## src/rtl/mc_ctrl.sv

```systemverilog
// mc_ctrl: multicycle main controller for the MIPS-subset CPU.
// Sequences fetch, decode and the per-class execute/writeback steps, drives
// the datapath mux selects and enables, and guards every memory access with
// a request/acknowledge handshake plus a wait-cycle timeout.
module mc_ctrl #(
    parameter int unsigned MEM_TIMEOUT = 255
) (
    input  logic       clk,
    input  logic       rst,
    input  logic [5:0] opcode,
    input  logic [5:0] funct,
    input  logic       zero,
    input  logic       mem_ack,
    output logic       mem_req,
    output logic       mem_we,
    output logic       iord,
    output logic       ir_we,
    output logic       pc_we,
    output logic [1:0] pc_src,
    output logic       reg_we,
    output logic [1:0] reg_dst,
    output logic [1:0] mem_to_reg,
    output logic       alu_srca,
    output logic [1:0] alu_srcb,
    output logic [2:0] alu_op,
    output logic [3:0] state_o,
    output logic       bus_err,
    output logic       illegal
);

    typedef enum logic [3:0] {
        S_FETCH  = 4'd0,
        S_DECODE = 4'd1,
        S_MEMADR = 4'd2,
        S_MEMRD  = 4'd3,
        S_MEMWB  = 4'd4,
        S_MEMWR  = 4'd5,
        S_EXEC   = 4'd6,
        S_ALUWB  = 4'd7,
        S_BRANCH = 4'd8,
        S_JUMP   = 4'd9,
        S_IMMEX  = 4'd10,
        S_IMMWB  = 4'd11,
        S_JR     = 4'd12,
        S_ERR    = 4'd15
    } state_t;

    // Instruction opcodes (IR[31:26]).
    localparam logic [5:0] OP_RTYPE = 6'b000000;
    localparam logic [5:0] OP_LW    = 6'b100011;
    localparam logic [5:0] OP_SW    = 6'b101011;
    localparam logic [5:0] OP_BEQ   = 6'b000100;
    localparam logic [5:0] OP_BNE   = 6'b000101;
    localparam logic [5:0] OP_ADDI  = 6'b001000;
    localparam logic [5:0] OP_ORI   = 6'b001101;
    localparam logic [5:0] OP_J     = 6'b000010;
    localparam logic [5:0] OP_JAL   = 6'b000011;

    // R-type function codes (IR[5:0]).
    localparam logic [5:0] FN_ADD = 6'b100000;
    localparam logic [5:0] FN_SUB = 6'b100010;
    localparam logic [5:0] FN_AND = 6'b100100;
    localparam logic [5:0] FN_OR  = 6'b100101;
    localparam logic [5:0] FN_SLT = 6'b101010;
    localparam logic [5:0] FN_JR  = 6'b001000;

    // Datapath select encodings.
    localparam logic [1:0] PCSRC_ALU    = 2'd0;
    localparam logic [1:0] PCSRC_ALUOUT = 2'd1;
    localparam logic [1:0] PCSRC_JUMP   = 2'd2;
    localparam logic [1:0] PCSRC_RS     = 2'd3;

    localparam logic [1:0] DST_RT = 2'd0;
    localparam logic [1:0] DST_RD = 2'd1;
    localparam logic [1:0] DST_RA = 2'd2;

    localparam logic [1:0] WB_ALUOUT = 2'd0;
    localparam logic [1:0] WB_MDR    = 2'd1;
    localparam logic [1:0] WB_PC     = 2'd2;

    localparam logic [1:0] SRCB_RT    = 2'd0;
    localparam logic [1:0] SRCB_FOUR  = 2'd1;
    localparam logic [1:0] SRCB_IMM   = 2'd2;
    localparam logic [1:0] SRCB_IMMSH = 2'd3;

    localparam logic [2:0] ALU_ADD   = 3'd0;
    localparam logic [2:0] ALU_SUB   = 3'd1;
    localparam logic [2:0] ALU_FUNCT = 3'd2;
    localparam logic [2:0] ALU_OR    = 3'd3;

    localparam logic [15:0] TIMEOUT_LIMIT = 16'(MEM_TIMEOUT);

    state_t      state;
    logic [15:0] wait_cnt;
    logic [15:0] wait_inc;
    logic        waiting;
    logic        timeout_hit;
    logic        funct_alu;

    // Request states hold mem_req high; the counter tracks unacknowledged cycles
    // there, and the timeout fires on the cycle the count would reach the limit.
    assign waiting     = (state == S_FETCH) || (state == S_MEMRD) || (state == S_MEMWR);
    assign wait_inc    = wait_cnt + 16'd1;
    assign timeout_hit = waiting && !mem_ack && (wait_inc == TIMEOUT_LIMIT);
    assign funct_alu   = (funct == FN_ADD) || (funct == FN_SUB) || (funct == FN_AND) ||
                         (funct == FN_OR)  || (funct == FN_SLT);

    assign state_o = state;

    // State register, wait counter and sticky error flags.
    // NOTE: every register here uses <= so all of them update from the same
    // pre-edge values; mixing in = would make results depend on statement order.
    always_ff @(posedge clk) begin
        if (rst) begin
            state    <= S_FETCH;
            wait_cnt <= '0;
            bus_err  <= 1'b0;
            illegal  <= 1'b0;
        end else begin
            // Cleared unless a request state is still waiting this cycle.
            wait_cnt <= '0;
            case (state)
                S_FETCH: begin
                    if (mem_ack) begin
                        state <= S_DECODE;
                    end else if (timeout_hit) begin
                        state   <= S_ERR;
                        bus_err <= 1'b1;
                    end else begin
                        wait_cnt <= wait_inc;
                    end
                end
                S_DECODE: begin
                    case (opcode)
                        OP_LW, OP_SW:    state <= S_MEMADR;
                        OP_BEQ, OP_BNE:  state <= S_BRANCH;
                        OP_ADDI, OP_ORI: state <= S_IMMEX;
                        OP_J, OP_JAL:    state <= S_JUMP;
                        OP_RTYPE: begin
                            if (funct == FN_JR) begin
                                state <= S_JR;
                            end else if (funct_alu) begin
                                state <= S_EXEC;
                            end else begin
                                state   <= S_ERR;
                                illegal <= 1'b1;
                            end
                        end
                        default: begin
                            state   <= S_ERR;
                            illegal <= 1'b1;
                        end
                    endcase
                end
                S_MEMADR: state <= (opcode == OP_SW) ? S_MEMWR : S_MEMRD;
                S_MEMRD: begin
                    if (mem_ack) begin
                        state <= S_MEMWB;
                    end else if (timeout_hit) begin
                        state   <= S_ERR;
                        bus_err <= 1'b1;
                    end else begin
                        wait_cnt <= wait_inc;
                    end
                end
                S_MEMWR: begin
                    if (mem_ack) begin
                        state <= S_FETCH;
                    end else if (timeout_hit) begin
                        state   <= S_ERR;
                        bus_err <= 1'b1;
                    end else begin
                        wait_cnt <= wait_inc;
                    end
                end
                S_EXEC:  state <= S_ALUWB;
                S_IMMEX: state <= S_IMMWB;
                S_MEMWB, S_ALUWB, S_IMMWB, S_BRANCH, S_JUMP, S_JR: state <= S_FETCH;
                S_ERR:   state <= S_ERR;
                // Unused codes are treated like a fault and parked in ERR.
                default: state <= S_ERR;
            endcase
        end
    end

    // Output decode from the registered state; reset suppresses every enable.
    // NOTE: all outputs get a default first so no path through the case
    // leaves one unassigned, which would otherwise infer a latch.
    always_comb begin
        mem_req    = 1'b0;
        mem_we     = 1'b0;
        iord       = 1'b0;
        ir_we      = 1'b0;
        pc_we      = 1'b0;
        pc_src     = PCSRC_ALU;
        reg_we     = 1'b0;
        reg_dst    = DST_RT;
        mem_to_reg = WB_ALUOUT;
        alu_srca   = 1'b0;
        alu_srcb   = SRCB_RT;
        alu_op     = ALU_ADD;
        case (state)
            S_FETCH: begin
                mem_req  = 1'b1;
                alu_srcb = SRCB_FOUR;
                ir_we    = mem_ack;
                pc_we    = mem_ack;
            end
            S_DECODE: alu_srcb = SRCB_IMMSH;
            S_MEMADR: begin
                alu_srca = 1'b1;
                alu_srcb = SRCB_IMM;
            end
            S_MEMRD: begin
                mem_req = 1'b1;
                iord    = 1'b1;
            end
            S_MEMWB: begin
                reg_we     = 1'b1;
                mem_to_reg = WB_MDR;
            end
            S_MEMWR: begin
                mem_req = 1'b1;
                mem_we  = 1'b1;
                iord    = 1'b1;
            end
            S_EXEC: begin
                alu_srca = 1'b1;
                alu_op   = ALU_FUNCT;
            end
            S_ALUWB: begin
                reg_we  = 1'b1;
                reg_dst = DST_RD;
            end
            S_IMMEX: begin
                alu_srca = 1'b1;
                alu_srcb = SRCB_IMM;
                alu_op   = (opcode == OP_ORI) ? ALU_OR : ALU_ADD;
            end
            S_IMMWB: reg_we = 1'b1;
            S_BRANCH: begin
                alu_srca = 1'b1;
                alu_op   = ALU_SUB;
                pc_src   = PCSRC_ALUOUT;
                pc_we    = (opcode == OP_BNE) ? !zero : zero;
            end
            S_JUMP: begin
                pc_we  = 1'b1;
                pc_src = PCSRC_JUMP;
                // jal links PC (already PC+4) into $31 in the same cycle.
                if (opcode == OP_JAL) begin
                    reg_we     = 1'b1;
                    reg_dst    = DST_RA;
                    mem_to_reg = WB_PC;
                end
            end
            S_JR: begin
                pc_we  = 1'b1;
                pc_src = PCSRC_RS;
            end
            default: ;
        endcase
        if (rst) begin
            mem_req = 1'b0;
            mem_we  = 1'b0;
            ir_we   = 1'b0;
            pc_we   = 1'b0;
            reg_we  = 1'b0;
        end
    end

endmodule

```

## config.mk

```make
export PLATFORM = asap7
export DESIGN_NAME = mc_ctrl
export DESIGN_NICKNAME = d
export VERILOG_FILES = /design/src/rtl/mc_ctrl.sv
export SDC_FILE = /design/constraint.sdc
export NUM_CORES = 1
export LEC_CHECK = 0
export BUFFER_PORTS_ARGS = -buffer_cell BUFx3_ASAP7_75t_R
export CAP_MARGIN = 20
export CORE_UTILIZATION = 35
export CORNER = BC
export CTS_BUF_LIST = BUFx8_ASAP7_75t_R BUFx16f_ASAP7_75t_R
export DETAILED_ROUTE_END_ITERATION = 10
export RECOVER_POWER = 100
export SLEW_MARGIN = 20
export SYNTH_ARGS = -nofsm -noshare
export SYNTH_HDL_FRONTEND = slang
export SYNTH_SLANG_ARGS = --single-unit
```

## constraint.sdc

```tcl
# times in ps, capacitances in fF
create_clock -name clk -period 380 [get_ports clk]
set_clock_uncertainty 10 [all_clocks]
set_input_delay 76 -clock clk [delete_from_list [all_inputs] [get_ports clk]]
set_output_delay 76 -clock clk [all_outputs]
set_load 5 [all_outputs]
```

## asap7_excerpts/config.mk

```make
# Some lines of asap7/config.mk
# The design's config.mk overrides what is set with ?=.
export DONT_USE_CELLS          = *x1p*_ASAP7* *xp*_ASAP7*
export DONT_USE_CELLS          += SDF* ICG*
export PLACE_DENSITY ?= 0.60
export MIN_ROUTING_LAYER       ?= M2
export MIN_CLK_ROUTING_LAYER   ?= M4
export MAX_ROUTING_LAYER       ?= M7
```

## asap7_excerpts/tech.lef

```lef
# Some lines of asap7/lef/asap7_tech_1x_201209.lef
LAYER M1
  TYPE ROUTING ;
  DIRECTION VERTICAL ;
  PITCH 0.036 ;
  WIDTH 0.018 ;
END M1
LAYER M2
  TYPE ROUTING ;
  DIRECTION HORIZONTAL ;
  WIDTH 0.018 ;
  PITCH 0.045 0.036 ;
END M2
LAYER M3
  TYPE ROUTING ;
  DIRECTION VERTICAL ;
  PITCH 0.036 ;
  WIDTH 0.018 ;
END M3
LAYER M4
  TYPE ROUTING ;
  DIRECTION HORIZONTAL ;
  PITCH 0.048 ;
  WIDTH 0.024 ;
END M4
LAYER M5
  TYPE ROUTING ;
  DIRECTION VERTICAL ;
  PITCH 0.048 ;
  WIDTH 0.024 ;
END M5
LAYER M6
  TYPE ROUTING ;
  DIRECTION HORIZONTAL ;
  PITCH 0.064 ;
  WIDTH 0.032 ;
END M6
LAYER M7
  TYPE ROUTING ;
  DIRECTION VERTICAL ;
  PITCH 0.064 ;
  WIDTH 0.032 ;
  TYPE ROUTING ;
  DIRECTION VERTICAL ;
END M7
# Some lines of asap7/lef/asap7sc7p5t_28_R_1x_220121a.lef
SITE asap7sc7p5t
  CLASS CORE ;
  SIZE 0.054 BY 0.270 ;
END asap7sc7p5t
```

## asap7_excerpts/setRC.tcl

```tcl
# Some lines of asap7/setRC.tcl
# Resistance in kohm and capacitance in fF, per um of wire. Final timing uses extracted values instead.
set_layer_rc -layer M2 -resistance 4.62311E-02 -capacitance 1.84542E-01
set_layer_rc -layer M3 -resistance 3.63251E-02 -capacitance 1.53955E-01
set_layer_rc -layer M4 -resistance 2.03083E-02 -capacitance 1.89434E-01
set_layer_rc -layer M5 -resistance 1.93005E-02 -capacitance 1.71593E-01
set_layer_rc -layer M6 -resistance 1.18619E-02 -capacitance 1.76146E-01
set_layer_rc -layer M7 -resistance 1.25311E-02 -capacitance 1.47030E-01
set_wire_rc -signal -resistance 3.23151E-02 -capacitance 1.73323E-01
set_wire_rc -clock -resistance 5.13971E-02 -capacitance 1.44549E-01
```

## asap7_excerpts/cells.lib

```liberty
/* Parts of the Liberty data used for synthesis and timing (excerpt, values as in the source). It
   holds, for a selection of cell families, the type with the most total area after synthesis of run
   1. It also covers part of the worst setup path after layout of run 1. Some of that path's arcs
   have their delay table, in full. Further tables are examples, with their first few index points
   only. Units and nominal conditions, the same in each file, are given once. Other cells,
   attributes and tables are omitted. */
/* asap7/lib/NLDM/asap7sc7p5t_AO_RVT_FF_nldm_211120.lib.gz */
library (asap7sc7p5t_AO_RVT_FF_nldm_211120) {
  delay_model : table_lookup;
  capacitive_load_unit (1,ff);
  leakage_power_unit : "1pW";
  time_unit : "1ps";
  voltage_unit : "1V";
  nom_temperature : 0;
  nom_voltage : 0.77;
  operating_conditions (PVT_0P77V_0C) {
    process : 1;
    temperature : 0;
    voltage : 0.77;
  }
  cell (AO21x1_ASAP7_75t_R) {
    area : 0.08748;
    leakage_power () {
      value : 82.0151;
    }
    pin (Y) {
      direction : output;
      function : "(A1 * A2) + (B)";
    }
    pin (A1) {
      direction : input;
      capacitance : 0.620008;
    }
    pin (A2) {
      direction : input;
      capacitance : 0.634173;
    }
    pin (B) {
      direction : input;
      capacitance : 0.634463;
    }
  }
}
/* asap7/lib/NLDM/asap7sc7p5t_SIMPLE_RVT_FF_nldm_211120.lib.gz */
library (asap7sc7p5t_SIMPLE_RVT_FF_nldm_250407) {
  lu_table_template (delay_template_7x7) {
    variable_1 : input_net_transition;
    variable_2 : total_output_net_capacitance;
  }
  cell (AND2x2_ASAP7_75t_R) {
    area : 0.08748;
    pin (Y) {
      direction : output;
      function : "(A * B)";
      timing () {
        related_pin : "B";
        timing_sense : positive_unate;
        timing_type : combinational;
        cell_fall (delay_template_7x7) {
          index_1 ("5, 10, 20, 40, 80, 160, 320");
          index_2 ("1.44, 2.88, 5.76, 11.52, 23.04, 46.08, 92.16");
          values ( \
            "13.9294, 16.1726, 19.993, 26.9498, 40.448, 67.2566, 120.767", \
            "15.5715, 17.8149, 21.6388, 28.6146, 42.1023, 68.8939, 122.448", \
            "18.7696, 20.9977, 24.8384, 31.8057, 45.2973, 72.1149, 125.675", \
            "23.5796, 25.9486, 29.8863, 36.932, 50.426, 77.243, 130.764", \
            "30.38, 32.9329, 37.0757, 44.2087, 57.7727, 84.57, 138.107", \
            "40.1348, 43.0062, 47.404, 54.7516, 68.3536, 95.1079, 148.678", \
            "54.5025, 57.6843, 62.6229, 70.5026, 84.3015, 110.899, 164.382" \
          );
        }
      }
    }
    pin (A) {
      direction : input;
      capacitance : 0.565527;
    }
    pin (B) {
      direction : input;
      capacitance : 0.577011;
    }
  }
  cell (AND3x1_ASAP7_75t_R) {
    area : 0.08748;
    cell_leakage_power : 64.4823;
    leakage_power () {
      value : 64.4823;
    }
    pin (Y) {
      direction : output;
      function : "(A * B * C)";
    }
    pin (A) {
      direction : input;
      capacitance : 0.653322;
    }
    pin (B) {
      direction : input;
      capacitance : 0.612447;
    }
    pin (C) {
      direction : input;
      capacitance : 0.645417;
    }
  }
  cell (NAND2x1_ASAP7_75t_R) {
    area : 0.08748;
    cell_leakage_power : 73.0228;
    leakage_power () {
      value : 73.0228;
    }
    pin (Y) {
      direction : output;
      function : "(!A) + (!B)";
    }
    pin (A) {
      direction : input;
      capacitance : 1.07898;
    }
    pin (B) {
      direction : input;
      capacitance : 1.08055;
    }
  }
  cell (OR3x1_ASAP7_75t_R) {
    area : 0.08748;
    pin (Y) {
      direction : output;
      function : "(A) + (B) + (C)";
      timing () {
        related_pin : "B";
        timing_sense : positive_unate;
        timing_type : combinational;
        cell_fall (delay_template_7x7) {
          index_1 ("5, 10, 20, 40, 80, 160, 320");
          index_2 ("0.72, 1.44, 2.88, 5.76, 11.52, 23.04, 46.08");
          values ( \
            "19.2169, 21.7814, 26.0397, 33.4254, 47.1044, 73.8192, 127.044", \
            "20.2748, 22.8326, 27.0857, 34.4821, 48.1633, 74.8882, 128.115", \
            "22.4748, 25.0305, 29.2927, 36.6892, 50.3726, 77.0935, 130.352", \
            "25.9875, 28.6273, 33.0291, 40.5594, 54.3197, 81.0686, 134.302", \
            "31.447, 34.216, 38.7115, 46.3394, 60.2711, 87.1582, 140.417", \
            "40.3625, 43.3191, 47.9924, 55.8124, 69.782, 96.7108, 150.181", \
            "54.7927, 58.0733, 63.2417, 71.4313, 85.6963, 112.686, 165.906" \
          );
        }
      }
    }
    pin (A) {
      direction : input;
      capacitance : 0.653695;
    }
    pin (B) {
      direction : input;
      capacitance : 0.613187;
    }
    pin (C) {
      direction : input;
      capacitance : 0.646268;
    }
  }
}
/* asap7/lib/NLDM/asap7sc7p5t_SEQ_RVT_FF_nldm_220123.lib */
library (asap7sc7p5t_SEQ_RVT_FF_nldm_220123) {
  power_lut_template (passive_power_template_7x1) {
    variable_1 : input_transition_time;
  }
  cell (DFFHQNx1_ASAP7_75t_R) {
    area : 0.2916;
    leakage_power () {
      value : 150.698;
    }
    pin (QN) {
      direction : output;
      function : "IQN";
    }
    pin (CLK) {
      direction : input;
      capacitance : 0.52201;
      internal_power () {
        when : "(!D * !QN)";
        fall_power (passive_power_template_7x1) {
          index_1 ("5, 10, 20");
          values ( \
            "0.729938, 0.724046, 0.718802" \
          );
        }
      }
    }
    pin (D) {
      direction : input;
      capacitance : 0.62135;
    }
    ff (IQN,IQNN) {
      clocked_on : "CLK";
      next_state : "!D";
    }
  }
}
```

==> Word level (Yosys, flattened, before mapping) <==
Cells that the tools add are included.
{ "word_totals": {"input_bits": 16, "wordCells": 97, "register_bits": 22} }
{ "op_classes": {"bitwise_logic": 3, "reduce_logical": 27, "n_mux": 33, "add_sub_neg": 1, "eq_ne": 29} }
{ "op_table": {"columns": ["cell", "count"], "rows": [
  ["equality test 6 bit (second input constant)", 7],
  ["one-hot mux 4 bit (8 select lines)", 1],
  ["two-way mux 4 bit", 6],
  ["equality test 4 bit (second input constant)", 5],
  ["one-hot mux 4 bit (5 select lines)", 1],
  ["equality test 6 x 4 -> 1 bit (second input constant)", 3],
  ["one-hot mux 2 bit (3 select lines)", 3],
  ["adder 16 x 1 -> 16 bit (second input constant)", 1],
  ["equality test 16 x 8 -> 1 bit (second input constant)", 1],
  ["equality test 4 x 3 -> 1 bit (second input constant)", 4],
  ["two-way mux 1 bit", 14],
  ["OR reduction 2 bit", 7],
  ["equality test 6 x 2 -> 1 bit (second input constant)", 2],
  ["equality test 6 x 3 -> 1 bit (second input constant)", 2],
  ["equality test 4 x 2 -> 1 bit (second input constant)", 2],
  ["one-hot mux 2 bit (2 select lines)", 2],
  ["OR reduction 4 bit", 2],
  ["OR reduction 8 bit", 1],
  ["zero test 6 bit", 1],
  ["logical OR 1 bit", 6],
  ["OR reduction 3 bit", 2],
  ["OR reduction 6 bit", 1],
  ["equality test 4 x 1 -> 1 bit (second input constant)", 1],
  ["zero test 4 bit", 1],
  ["other kinds (10)", 17]
]} }

==> Depth between registers and ports, before layout <==
Gate-level depths: netlist of run 1.
{ "depth": {"ltp_word": 9, "depth_mapped": 10, "mapped_depth_nobuf": 7} }

==> Worst setup path before layout of run 1 <==
No wires, ideal clock.
{ "synth_path": {"kind": "register -> register", "from": "register wait_cnt[0]", "to": "register state[0], in the netlist state_o[0]", "setup_ps": 15.2, "stages_incl_launch_ff": 11, "path_buffers": 3, "arrival_time_ps": 263.8, "path_slack_ps": 91.0, "path_cell_list": "DFFHQNx1 > OR4x1 > BUFx6f > OR5x1 > BUFx3 > OR4x1 > AO221x1 > BUFx6f > AO21x1 > OA211x2 > NOR2x2"} }
{ "synth_between": {"elab_chain_len": 6} }
{ "synth_lines": {"columns": ["item", "line_no", "text"], "rows": [
  ["start, declared", "94", "logic [15:0] wait_cnt;"],
  ["start signal, assigned", "130", "wait_cnt <= wait_inc;"],
  ["start signal, assigned", "163", "wait_cnt <= wait_inc;"],
  ["start signal, assigned", "173", "wait_cnt <= wait_inc;"],
  ["adder 16 x 1 -> 16 bit (*)", "103", "assign wait_inc = wait_cnt + 16'd1;"],
  ["equality test 16 x 8 -> 1 bit (*)", "104", "assign timeout_hit = waiting && !mem_ack && (wait_inc == TIMEOUT_LIMIT);"],
  ["logical AND 1 bit (*)", "104", null],
  ["two-way mux 4 bit (*)", null, null],
  ["two-way mux 4 bit (on tied branches)", null, null],
  ["one-hot mux 4 bit (8 select lines) (*)", null, null],
  ["end signal, assigned", "155", "S_MEMADR: state <= (opcode == OP_SW) ? S_MEMWR : S_MEMRD;"],
  ["end, declared", "93", "state_t state;"]
]} }
Mark *: on every way between the ends. The rest lies on a longest branch, timed or not.
A chain may end at the register's enable or synchronous reset.

==> Worst setup path in the final report of run 1 <==
{ "layout_path": {"from": "register state[3], in the netlist state_o[3]", "to": "output port reg_we"} }
{ "layout_between": {"elab_chain_len": 4} }
{ "layout_lines": {"columns": ["item", "line_no", "text"], "rows": [
  ["equality test 4 x 3 -> 1 bit or equality test 4 bit (tied branches)", "202", "case (state)"],
  ["OR reduction 3 bit (no line)", null, null],
  ["one-hot mux 1 bit (2 select lines) (*)", "202", null],
  ["two-way mux 1 bit (*)", "263", "if (rst) begin"],
  ["end, declared", "20", "output logic reg_we,"]
]} }
Marks and branches as above.

==> Use of the excerpt's cells after synthesis of run 1 <==
{ "synth_cells_by_type": {"columns": ["cell", "count", "total_area_um2"], "rows": [
  ["DFFHQNx1", 22, 6.415],
  ["AND3x1", 20, 1.750],
  ["NAND2x1", 16, 1.400],
  ["AND2x2", 14, 1.225],
  ["AO21x1", 14, 1.225],
  ["OR3x1", 9, 0.787],
  ["other types (26)", 118, 11.518],
  ["total", 213, 24.319]
]} }

==> Cell delays on the worst setup path of the routed design of run 1 <==
Loads are pin plus wire capacitance. Wire resistance can move a delay away from a plain table lookup.
{ "layout_path_start": {"kind": "register -> output", "launch_clock_arrival_ps": 33.5} }
{ "layout_path_arcs": {"columns": ["cell", "arc", "edge_in_out", "input_wire_delay_ps", "in_slew_ps", "fanout", "output_load_fF", "cell_delay_ps", "out_arrival_ps"], "rows": [
  ["DFFHQNx1", "CLK->QN", "rise->rise", 0.0, 12.0, 13, 9.82, 64.2, 97.7],
  ["INVx1", "A->Y", "rise->fall", 1.5, 68.4, 8, 5.85, 33.3, 132.5],
  ["AND2x2", "A->Y", "fall->fall", 0.2, 43.8, 6, 4.29, 29.9, 162.5],
  ["AND4x1", "B->Y", "fall->fall", 0.5, 16.4, 3, 2.24, 18.2, 181.2],
  ["OR3x1", "B->Y", "fall->fall", 0.2, 14.0, 1, 0.65, 20.9, 202.3],
  ["AND2x2", "B->Y", "fall->fall", 0.1, 8.1, 1, 0.59, 13.6, 216.0],
  ["BUFx2", "A->Y", "fall->fall", 0.0, 6.0, 1, 5.15, 18.7, 234.6]
]} }
{ "layout_capture": {"arrival_time_ps": 235.1, "t_required_ps": 294.0, "path_slack_ps": 58.9} }

==> results of run 1 <==
final cells by class:
class | count | area (µm²)
inverter | 23 | 1.006
clock buffer | 4 | 0.6998
multi-input combinational | 154 | 15.43
timing repair buffer | 39 | 3.062
sequential | 22 | 6.415
tie | 1 | 0.04374
tap | 60 | 1.750
fill | 367 | 38.52
worst paths after layout:
kind         slack [ps]  cells past startpoint              startpoint                      to
max                  59                      6   state_o[3]$_SDFF_PP0_                  reg_we
min                  27                      1    illegal$_SDFFE_PP0P_    illegal$_SDFFE_PP0P_
max reg2reg          59                      6  wait_cnt[0]$_SDFF_PP0_  wait_cnt[4]$_SDFF_PP0_
min reg2reg          27                      1    illegal$_SDFFE_PP0P_    illegal$_SDFFE_PP0P_
worst max-delay path: cells and delay by family, from the launching register on:
kind          cells  cell delay [ps]
buf+inv           2               52
simple gates      4               83
flops             1               64
cell families after synthesis:
| kind of cell | share of synthesized area [%] |
|---|---|
| AOI/OAI and AO/OA | 18.35 |
| xor gates and xnor gates | 3.297 |
| buffers and inverters | 9.532 |
| DFF | 26.38 |
| other | 0.1799 |
| and+or+nand+nor | 42.27 |
metal layers:
layer	GRT usage, %	vias to the layer above
M3	9.237	92
M5	1.519	0
M4	1.684	20
M6	0	0
M1	-	795
M7	0	-
M2	13.28	967
cell usage in the layout (no fill, tap or decap), types with 2 or more instances in the layout:
cell type,instances
OA211x2,2
XOR2x2,5
NOR2x1,7
AND2x2,14
AND3x1,21
NAND2x1,16
OR4x2,2
INVx1,23
OR5x1,3
OR3x1,9
AND4x1,6
AO221x1,3
OR3x2,3
BUFx3,15
DFFHQNx1,22
OA21x2,10
BUFx2,24
AND2x4,3
OR2x2,6
BUFx8,4
AOI21x1,7
OR4x1,6
AO21x1,14
OAI21x1,5
AND5x1,2
AND3x2,7
through the flow:
step	utilization, %	hold slack [ps]	cell area [µm²]	instances
2_1_floorplan	-	25.25	24.32	213
4_1_cts	43.14	27.53	28.87	303
3_3_place_gp	42.09	26.49	28.17	299
3_5_place_dp	42.09	26.81	28.17	299
5_1_grt	42.44	29.09	28.40	303
6_report	42.44	27.11	28.40	303
power by group:
part / internal, W / switching [W] / leakage [nW]
Clock: 0.0000476 / 0.0000280 / 0.609
Combinational: 0.000110 / 0.000138 / 14.2
Sequential: 0.000104 / 0.0000201 / 3.61
Total: 0.000262 / 0.000186 / 18.4
state kept, by name (all words and copies together), names as in the netlist:
register  flops
bus_err       1
illegal       1
state_o       4
wait_cnt     16
==> summary.md, run 1 <==
| Metric | Value |
|---|---|
| Max VDD drop | `0.003842 V` |
| Die area | `106.8 µm²` |
| Asr flop ratio synth | `0%` |
| Power Density | `15790 nW/µm²` |
| Netlist cell types | `32` |
| Cells after synthesis | `213` |
| Die height | `10.34 µm` |
| Placer congestion estimate | `0.5195` |
| DR top layer | `M5` |
| Via density | `6.185` |
| RSZ-0062 raised after global routing | `no` |
| Final hold viol count | `0` |
| Core ar. | `66.92 µm²` |
| Leading area contributor after synthesis | `DFFHQNx1` |
| Post-route minimum period | `321.1 ps` |
| Antenna diodes | `0` |
| Post-DRT Antenna Nets | `0` |
| M4 WL post-DR | `31 µm` |
| CTS Buf Count | `3` |
| DRT Pass-1 Iters | `3` |
| Critical Path End Type | `output port` |
| Max H-tree Level | `1` |
| Rel. slew slack | `71.23%` |
| Setup_tns | `0 ps` |
| Postcts setup bufs | `0` |
| GRT Util Overall | `5.276%` |
| M2 Routed Length | `217 µm` |
| DR vias | `1874` |
| Critical setup path kind | `reg -> out` |
| Hold WC Path Type | `reg -> reg` |
| Max-slew violations | `0` |
| CTS Sinks | `22` |
| CP Data Required Time | `294 ps` |
| Sequential area share after synthesis | `26.38%` |
| Syn Std Cell Area | `24.32 µm²` |
| Worst-case clock buffer depth | `2` |
| # hold bufs at CTS | `0` |
| #FFs+latches synth | `22` |
| Maximum clock rate | `3.114 GHz` |
| Root Buffer | `BUFx8` |
| Cell mode on critical path | `AND2x2` |
| CTS tree | `built` |
| Fin nets | `260` |
| Syn_nets | `229` |
| Slew @ Worst Pin | `92.05 ps` |
| Drt total wl | `456 µm` |
| Vias in the first global route | `1748` |
| Row count | `30` |
| Most frequent cell after synthesis | `INVx1` |
| M3 Routed Length | `192 µm` |
| CP max-delay cell | `DFFHQNx1` |
| Grt ovf | `0` |
| PortBufs | `38` |
| Top post-synthesis cells by count | `INVx1 (23), DFFHQNx1 (22), AND3x1 (20)` |
| Synth Flop Type | `DFFHQNx1` |
| P_leak | `18.38 nW` |
| Die width | `10.34 µm` |
| Top cell type's share of synthesized area | `26.38%` |
| DRC Markers | `0` |
| Global-route wire length before repair | `775 µm` |
| Routed WL per cell | `1.505 µm` |
| Startpoint types | `register` |
| Skew-Pair Late Insertion Delay | `34 ps` |
| Largest net degree at the start of global routing | `17` |
| Fin crit share | `84.51%` |
| Setup violators final | `0` |
| Status | `finished clean` |
| Starting Density | `36.34%` |
| Top Ports | `40` |
| CP arrival | `235 ps` |
| MaxCap Viol Count | `0` |
| Final worst slack | `58.88 ps` |
| Total power | `0.0004484 W` |
| Area Growth Syn to Fin | `16.79%` |
| Post-CTS Resized | `0` |
| Mean Syn Cell Area | `0.1142 µm²` |
| Clock-pin slew on the worst setup and hold paths | `12 ps` |
| CP max FO | `13` |
| Pre-CTS WS | `68.79 ps` |
| Synth warn | `1` |
| Synth top area cells | `DFFHQNx1 (26%), AND3x1 (7.2%), NAND2x1 (5.8%), AND2x2 (5.0%), AO21x1 (5.0%)` |
| Peak per-stage delay on the critical path | `64 ps` |
| Detail Placement HPWL | `354.9 µm` |
| DR iter-0 viols | `50` |
| Worst-path cell chain | `INVx1, AND2x2, AND4x1, OR3x1, AND2x2, BUFx2` |
| Share of post-route cells with drive strength above 1 | `40.33%` |
(Power assumes the default switching activity.)
==> run 2: changes to the inputs <==
==> constraint.sdc (replaced) <==
# times in ps, capacitances in fF
create_clock -name clk -period 310 [get_ports clk]
set_clock_uncertainty 10 [all_clocks]
set_input_delay 62 -clock clk [delete_from_list [all_inputs] [get_ports clk]]
set_output_delay 62 -clock clk [all_outputs]
set_load 5 [all_outputs]
==> summary.md, run 2 (synthesis gave the netlist of run 1 again) <==
| Metric | Value |
|---|---|
| Setup violators final | `0 (unchanged)` |
| DR vias | `1917 (+2.3%)` |
| Worst-case clock buffer depth | `2 (unchanged)` |
| Grt ovf | `0 (unchanged)` |
| Final Non-Filler Cells | `310 (+2.3%)` |
| Core ar. | `66.92 µm² (unchanged)` |
| Top Ports | `40 (unchanged)` |
| Sequential cell area | `6.415 µm² (unchanged)` |
| P_int | `0.0003172 W (+21%)` |
| Slew @ Worst Pin | `65.33 ps (-26.72 ps)` |
| Logic pwr share | `58.4% (+3.0 points)` |
| Clock-pin slew on the worst setup and hold paths | `15 ps (+2 ps)` |
| Fin nets | `267 (+2.7%)` |
| Starting Density | `36.34% (unchanged)` |
| Status | `finished clean` |
| Delay-heaviest family, CP | `simple AND/OR/NAND/NOR gates` |
| WHS Path Cells | `2 (+1)` |
| Max VDD drop | `0.004233 V (+10%)` |
| Critical setup path kind | `reg -> out` |
| Post-DRT Antenna Nets | `0 (unchanged)` |
| Detail Placement HPWL | `373.5 µm (+5.2%)` |
| Skew-Pair Late Insertion Delay | `36 ps (about the same)` |
| Critical Path End Type | `output port` |
| PortBufs | `38 (unchanged)` |
| CP arrival | `226 ps (-9 ps)` |
| Placer congestion estimate | `0.5198 (about the same)` |
| M4 WL post-DR | `36 µm (+16%)` |
| Routed WL per cell | `1.513 µm (+0.53%)` |
| Startpoint types | `register` |
| Max reg flops | `16 (unchanged)` |
| FF-to-FF path depth | `7 (+1)` |
| Vias in the first global route | `1846 (+5.6%)` |
| Most frequent cells in the layout | `INVx1 (23), BUFx3 (23), BUFx2 (23), DFFHQNx1 (22), AND3x1 (20)` |
| Area Growth Syn to Fin | `18.89%` |
| Max-slew violations | `0 (unchanged)` |
| Root Buffer | `BUFx8` |
| Number of filler cells placed in the layout | `408 (+11%)` |
| Via density | `6.184 (about the same)` |
| M2 Routed Length | `210 µm (-3.2%)` |
| Post-CTS Resized | `0 (unchanged)` |
| M3 Routed Length | `209 µm (+8.9%)` |
| Peak per-stage delay on the critical path | `61 ps (-3 ps)` |
| Worst-path cell chain | `INVx1, AND2x2, AND4x1, AND3x1, AO21x1, BUFx3` |
| Drt total wl | `469 µm (+2.9%)` |
| Sw Pwr | `0.0002313 W (+24%)` |
| Power Density | `18970 nW/µm² (+20%)` |
| Sw Share | `42.16% (+0.59 points)` |
| DR top layer | `M5` |
| Global-route wire length before repair | `811 µm (+4.6%)` |
| Die area | `106.8 µm² (unchanged)` |
| Critical Path Stages | `6 (unchanged)` |
| MaxCap Viol Count | `0 (unchanged)` |
| # hold bufs at CTS | `0 (unchanged)` |
| CTS Sinks | `22 (unchanged)` |
| Share of post-route cells with drive strength above 1 | `42.00% (+1.7 points)` |
| P_leak | `19.06 nW (+3.7%)` |
| Area occupied by multi-input gates | `15.41 µm² (about the same)` |
| CTS Buf Count | `3 (unchanged)` |
| CP max-delay cell | `DFFHQNx1` |
| Placed cells | `306 (+2.3%)` |
| Most flop-heavy register | `wait_cnt` |
| Die height | `10.34 µm (unchanged)` |
| Worst path bufs/invs | `2 (unchanged)` |
| Sequential Power Share | `26.7% (-1.1 points)` |
| Postcts setup bufs | `0 (unchanged)` |
| CP Data Required Time | `238 ps (-56 ps)` |
| Row count | `30 (unchanged)` |
| Largest net degree at the start of global routing | `17 (unchanged)` |
| DR iter-0 viols | `39 (-22%)` |
| Post-route minimum period | `298.4 ps` |
| CTS tree | `built` |
| Maximum clock rate | `3.351 GHz` |
| CP max FO | `10 (-3)` |
| Clock share of power | `14.9% (-2.0 points)` |
| GRT Util Overall | `5.501% (+0.22 points)` |
| Die width | `10.34 µm (unchanged)` |
| Rel. slew slack | `79.58% (+8.3 points)` |
| Setup_tns | `0 ps (unchanged)` |
| Max H-tree Level | `1 (unchanged)` |
| Final hold viol count | `0 (unchanged)` |
| DRC Markers | `0 (unchanged)` |
| Antenna diodes | `0 (unchanged)` |
| RSZ-0062 raised after global routing | `no` |
| Hold WC Path Type | `in -> reg` |
| DRT Pass-1 Iters | `4 (+1)` |
| Fin crit share | `96.26%` |
-- run 2: changes by cell type in the layout (fill, tap and decap cells not counted) --
cell / delta
INVx3: +1
OR3x1: +1
BUFx8: -1
AND2x4: -2
AND3x4: +1
AND2x2: +2
AND3x1: -1
BUFx2: -1
OR3x2: -1
BUFx3: +8
-- run 2: per-layer routing --
metal,up-vias,track usage (%)
M7,-,0
M6,0,0
M5,0,1.129
M4,18,1.946
M3,105,10.10
M2,985,13.52
M1,809,-
-- run 2: final timing paths --
check	startpoint	end	slack [ps]
setup / recovery	state_o[1]$_SDFF_PP0_	alu_op[1]	12
hold reg to reg	bus_err$_SDFFE_PP0P_	bus_err$_SDFFE_PP0P_	27
hold / removal	rst	bus_err$_SDFFE_PP0P_	26
setup reg to reg	wait_cnt[1]$_SDFF_PP0_	wait_cnt[5]$_SDFF_PP0_	38
-- run 2: power groups by stage --
stage | clock network (W) | logic [W] | registers (W)
after floorplan | 0 | 0.000274 | 0.000141
after global placement | 0 | 0.000338 | 0.000150
after detailed placement | 0 | 0.000337 | 0.000150
final | 0.0000817 | 0.000320 | 0.000147
after CTS | 0.0000827 | 0.000338 | 0.000147
after global routing | 0.0000864 | 0.000335 | 0.000148
-- run 2: cell type report --
type,count,share of cell area (%)
Clock inverter,1,0.2521
Tie cell,1,0.1513
Sequential cell,22,22.19
Clock buffer,3,1.815
Tap cell,60,6.051
Multi-Input combinational cell,154,53.30
Inverter,23,3.480
Timing Repair Buffer,46,12.76
-- run 2: per-stage QoR --
stage	setup WS, ps	cell area (µm²)	util [%]	hold slack [ps]	total power, W
6_report	11.59	28.91	43.20	26.08	0.0005485
5_1_grt	3.845	28.91	43.20	27.81	0.0005688
4_1_cts	11.31	29.38	43.90	27.60	0.0005673
3_5_place_dp	27.33	28.78	43.01	27.06	0.0004876
3_3_place_gp	28.53	28.78	43.01	26.68	0.0004883
2_1_floorplan	21.02	24.32	-	25.25	0.0004149
-- run 2: worst reg2reg max path, stage delays in order, from the launching register on --
cell and delay (ps):
DFFHQNx1 49, OR4x1 32, OR5x1 41, BUFx2 23, OAI21x1 10, AO221x1 40
AND3x4 35, AND3x2 25
==> run 3: changes to the inputs <==
--- a/config.mk
+++ b/config.mk
@@ -7,10 +7,11 @@
 export LEC_CHECK = 0
 export BUFFER_PORTS_ARGS = -buffer_cell BUFx3_ASAP7_75t_R
 export CAP_MARGIN = 20
-export CORE_UTILIZATION = 35
+export CORE_UTILIZATION = 46
 export CORNER = BC
 export CTS_BUF_LIST = BUFx8_ASAP7_75t_R BUFx16f_ASAP7_75t_R
 export DETAILED_ROUTE_END_ITERATION = 10
+export PLACE_DENSITY = 0.7
 export RECOVER_POWER = 100
 export SLEW_MARGIN = 20
 export SYNTH_ARGS = -nofsm -noshare
==> summary.md, run 3 (synthesis gave the netlist of run 1 again) <==
| Metric | Value |
|---|---|
| Status | `finished clean` |
| Rel. slew slack | `72.59% (-7.0 points)` |
| Postcts setup bufs | `0 (unchanged)` |
| Sequential Power Share | `27.4% (+0.7 points)` |
| Area Growth Syn to Fin | `17.39%` |
| Setup violators final | `0 (unchanged)` |
| Clock share of power | `14.0% (-0.9 points)` |
| Post-CTS Resized | `0 (unchanged)` |
| Sw Pwr | `0.0002278 W (-1.5%)` |
| Die height | `9.271 µm (-10%)` |
| CP arrival | `225 ps (-2 ps)` |
| M3 Usage GRT | `11.33% (+1.2 points)` |
| Grt ovf | `0 (unchanged)` |
| Fin nets | `266 (-0.37%)` |
| P_int | `0.0003151 W (-0.66%)` |
| # hold bufs at CTS | `0 (unchanged)` |
| CTS tree | `built` |
| Final hold viol count | `0 (unchanged)` |
| Top Ports | `40 (unchanged)` |
| Vias in the first global route | `1730 (-6.3%)` |
| Worst-case clock buffer depth | `2 (unchanged)` |
| RSZ-0062 raised after global routing | `no` |
| Post-route minimum period | `296.5 ps (-1.889 ps)` |
| Detail Placement HPWL | `354.8 µm (-5.0%)` |
| Maximum clock rate | `3.372 GHz (+0.64%)` |
| Antenna diodes | `0 (unchanged)` |
| Logic pwr share | `58.6% (+0.2 points)` |
| DRT Pass-1 Iters | `2 (-2)` |
| Placer congestion estimate | `0.5248 (+0.96%)` |
| Core ar. | `50.80 µm² (-24%)` |
| Final Non-Filler Cells | `300 (-3.2%)` |
| Slew @ Worst Pin | `87.70 ps (+22.37 ps)` |
| Max VDD drop | `0.002982 V (-30%)` |
| M4 usage | `2.502% (+0.56 points)` |
| Max H-tree Level | `1 (unchanged)` |
| Placed cells | `297 (-2.9%)` |
| Most used routing layer | `M2` |
| Max reg flops | `16 (unchanged)` |
| Most frequent cells in the layout | `INVx1 (23), BUFx3 (23), DFFHQNx1 (22), BUFx2 (22), AND3x1 (21)` |
| CP Data Required Time | `238 ps (about the same)` |
| Share of post-route cells with drive strength above 1 | `41.53% (-0.47 points)` |
| P_leak | `19.04 nW (-0.11%)` |
| Most flop-heavy register | `wait_cnt` |
| CP max-delay cell | `DFFHQNx1` |
| CTS Sinks | `22 (unchanged)` |
| DR iter-0 viols | `33 (-15%)` |
| WHS Path Cells | `1 (-1)` |
| Drt total wl | `450 µm (-4.1%)` |
| Fin crit share | `95.65% (-0.61 points)` |
| Startpoint types | `register` |
| Worst-path cell chain | `BUFx3, INVx1, AND2x2, OA21x2, OR3x1, AND2x2, BUFx3` |
| DRC Markers | `0 (unchanged)` |
| Critical setup path kind | `reg -> out` |
| GRT Util Overall | `6.329% (+0.83 points)` |
| Root Buffer | `BUFx8` |
| Clock-pin slew on the worst setup and hold paths | `12 ps (-3 ps)` |
| Util after Layout | `56.20% (+13 points)` |
| Peak per-stage delay on the critical path | `57 ps (-4 ps)` |
| Starting Density | `47.87% (+12 points)` |
| MaxCap Viol Count | `0 (unchanged)` |
| Setup_tns | `0 ps (unchanged)` |
| Power Density | `19020 nW/µm² (+0.25%)` |
| FF-to-FF path depth | `7 (unchanged)` |
| DR vias | `1942 (+1.3%)` |
| Sw Share | `41.96% (-0.21 points)` |
| Via density | `6.473 (+4.7%)` |
| CTS Buf Count | `3 (unchanged)` |
| Hold WC Path Type | `reg -> reg` |
| Die area | `85.95 µm² (-20%)` |
| Die width | `9.271 µm (-10%)` |
| PortBufs | `38 (unchanged)` |
| Skew-Pair Late Insertion Delay | `34 ps (about the same)` |
| Critical Path End Type | `output port` |
| Max-slew violations | `0 (unchanged)` |
| Largest net degree at the start of global routing | `17 (unchanged)` |
| Post-DRT Antenna Nets | `0 (unchanged)` |
| CP max FO | `8 (-2)` |
| Global-route wire length before repair | `728 µm (-10%)` |
| Routed WL per cell | `1.500 µm (-0.85%)` |
| Row count | `26 (-13%)` |
| M2 Resource Use GR | `15.16% (+1.6 points)` |
[run 3: path summary, 6_finish.rpt]
| check | startpoint | endpoint | slack (ps) |
|---|---|---|---|
| setup / recovery | state_o[2]$_SDFF_PP0_ | reg_we | 13 |
| hold / removal | illegal$_SDFFE_PP0P_ | illegal$_SDFFE_PP0P_ | 27 |
| setup reg to reg | wait_cnt[1]$_SDFF_PP0_ | wait_cnt[9]$_SDFF_PP0_ | 18 |
| hold reg to reg | illegal$_SDFFE_PP0P_ | illegal$_SDFFE_PP0P_ | 27 |
[run 3: area by class of cell]
type / count / area, µm²
sequential: 22 / 6.415
multi-input combinational: 154 / 15.43
timing repair buffer: 45 / 3.616
tie: 1 / 0.04374
tap: 52 / 1.516
fill: 304 / 22.25
clock buffer: 3 / 0.5249
inverter: 23 / 1.006
[run 3: metrics by stage]
stage          hold WS, ps  area, µm²  worst slack, ps   power, W
6_report             27.10      28.55            13.47  0.0005430
5_1_grt              28.92      28.55            5.800  0.0005599
4_1_cts              27.42      28.99            14.55  0.0005608
3_5_place_dp         26.50      28.46            25.99  0.0004864
3_3_place_gp         26.49      28.46            28.55  0.0004874
2_1_floorplan        25.25      24.32            21.02  0.0004149
[run 3: power by group through the flow]
stage / Clock, W / Sequential, W / Combinational [W]
after floorplan: 0 / 0.000141 / 0.000274
after global placement: 0 / 0.000153 / 0.000335
after detailed placement: 0 / 0.000153 / 0.000334
after CTS: 0.0000770 / 0.000149 / 0.000335
after global routing: 0.0000797 / 0.000151 / 0.000329
final: 0.0000759 / 0.000149 / 0.000318
[run 3: metal layers]
metal  vias up  share of wire [%]  wire [µm]
M1         806                  -          -
M2        1009                 43        194
M3         102                 45        202
M4          25                8.4         38
M5           0                3.3         15
M6           0                  0          0
M7           -                  0          0
[run 3: worst max-delay path: cells and delay by family (launching register included)]
kind / cells / cell delay [ps]
buf+inv: 3 / 58
flops: 1 / 57
simple gates: 3 / 56
compound gates: 1 / 17
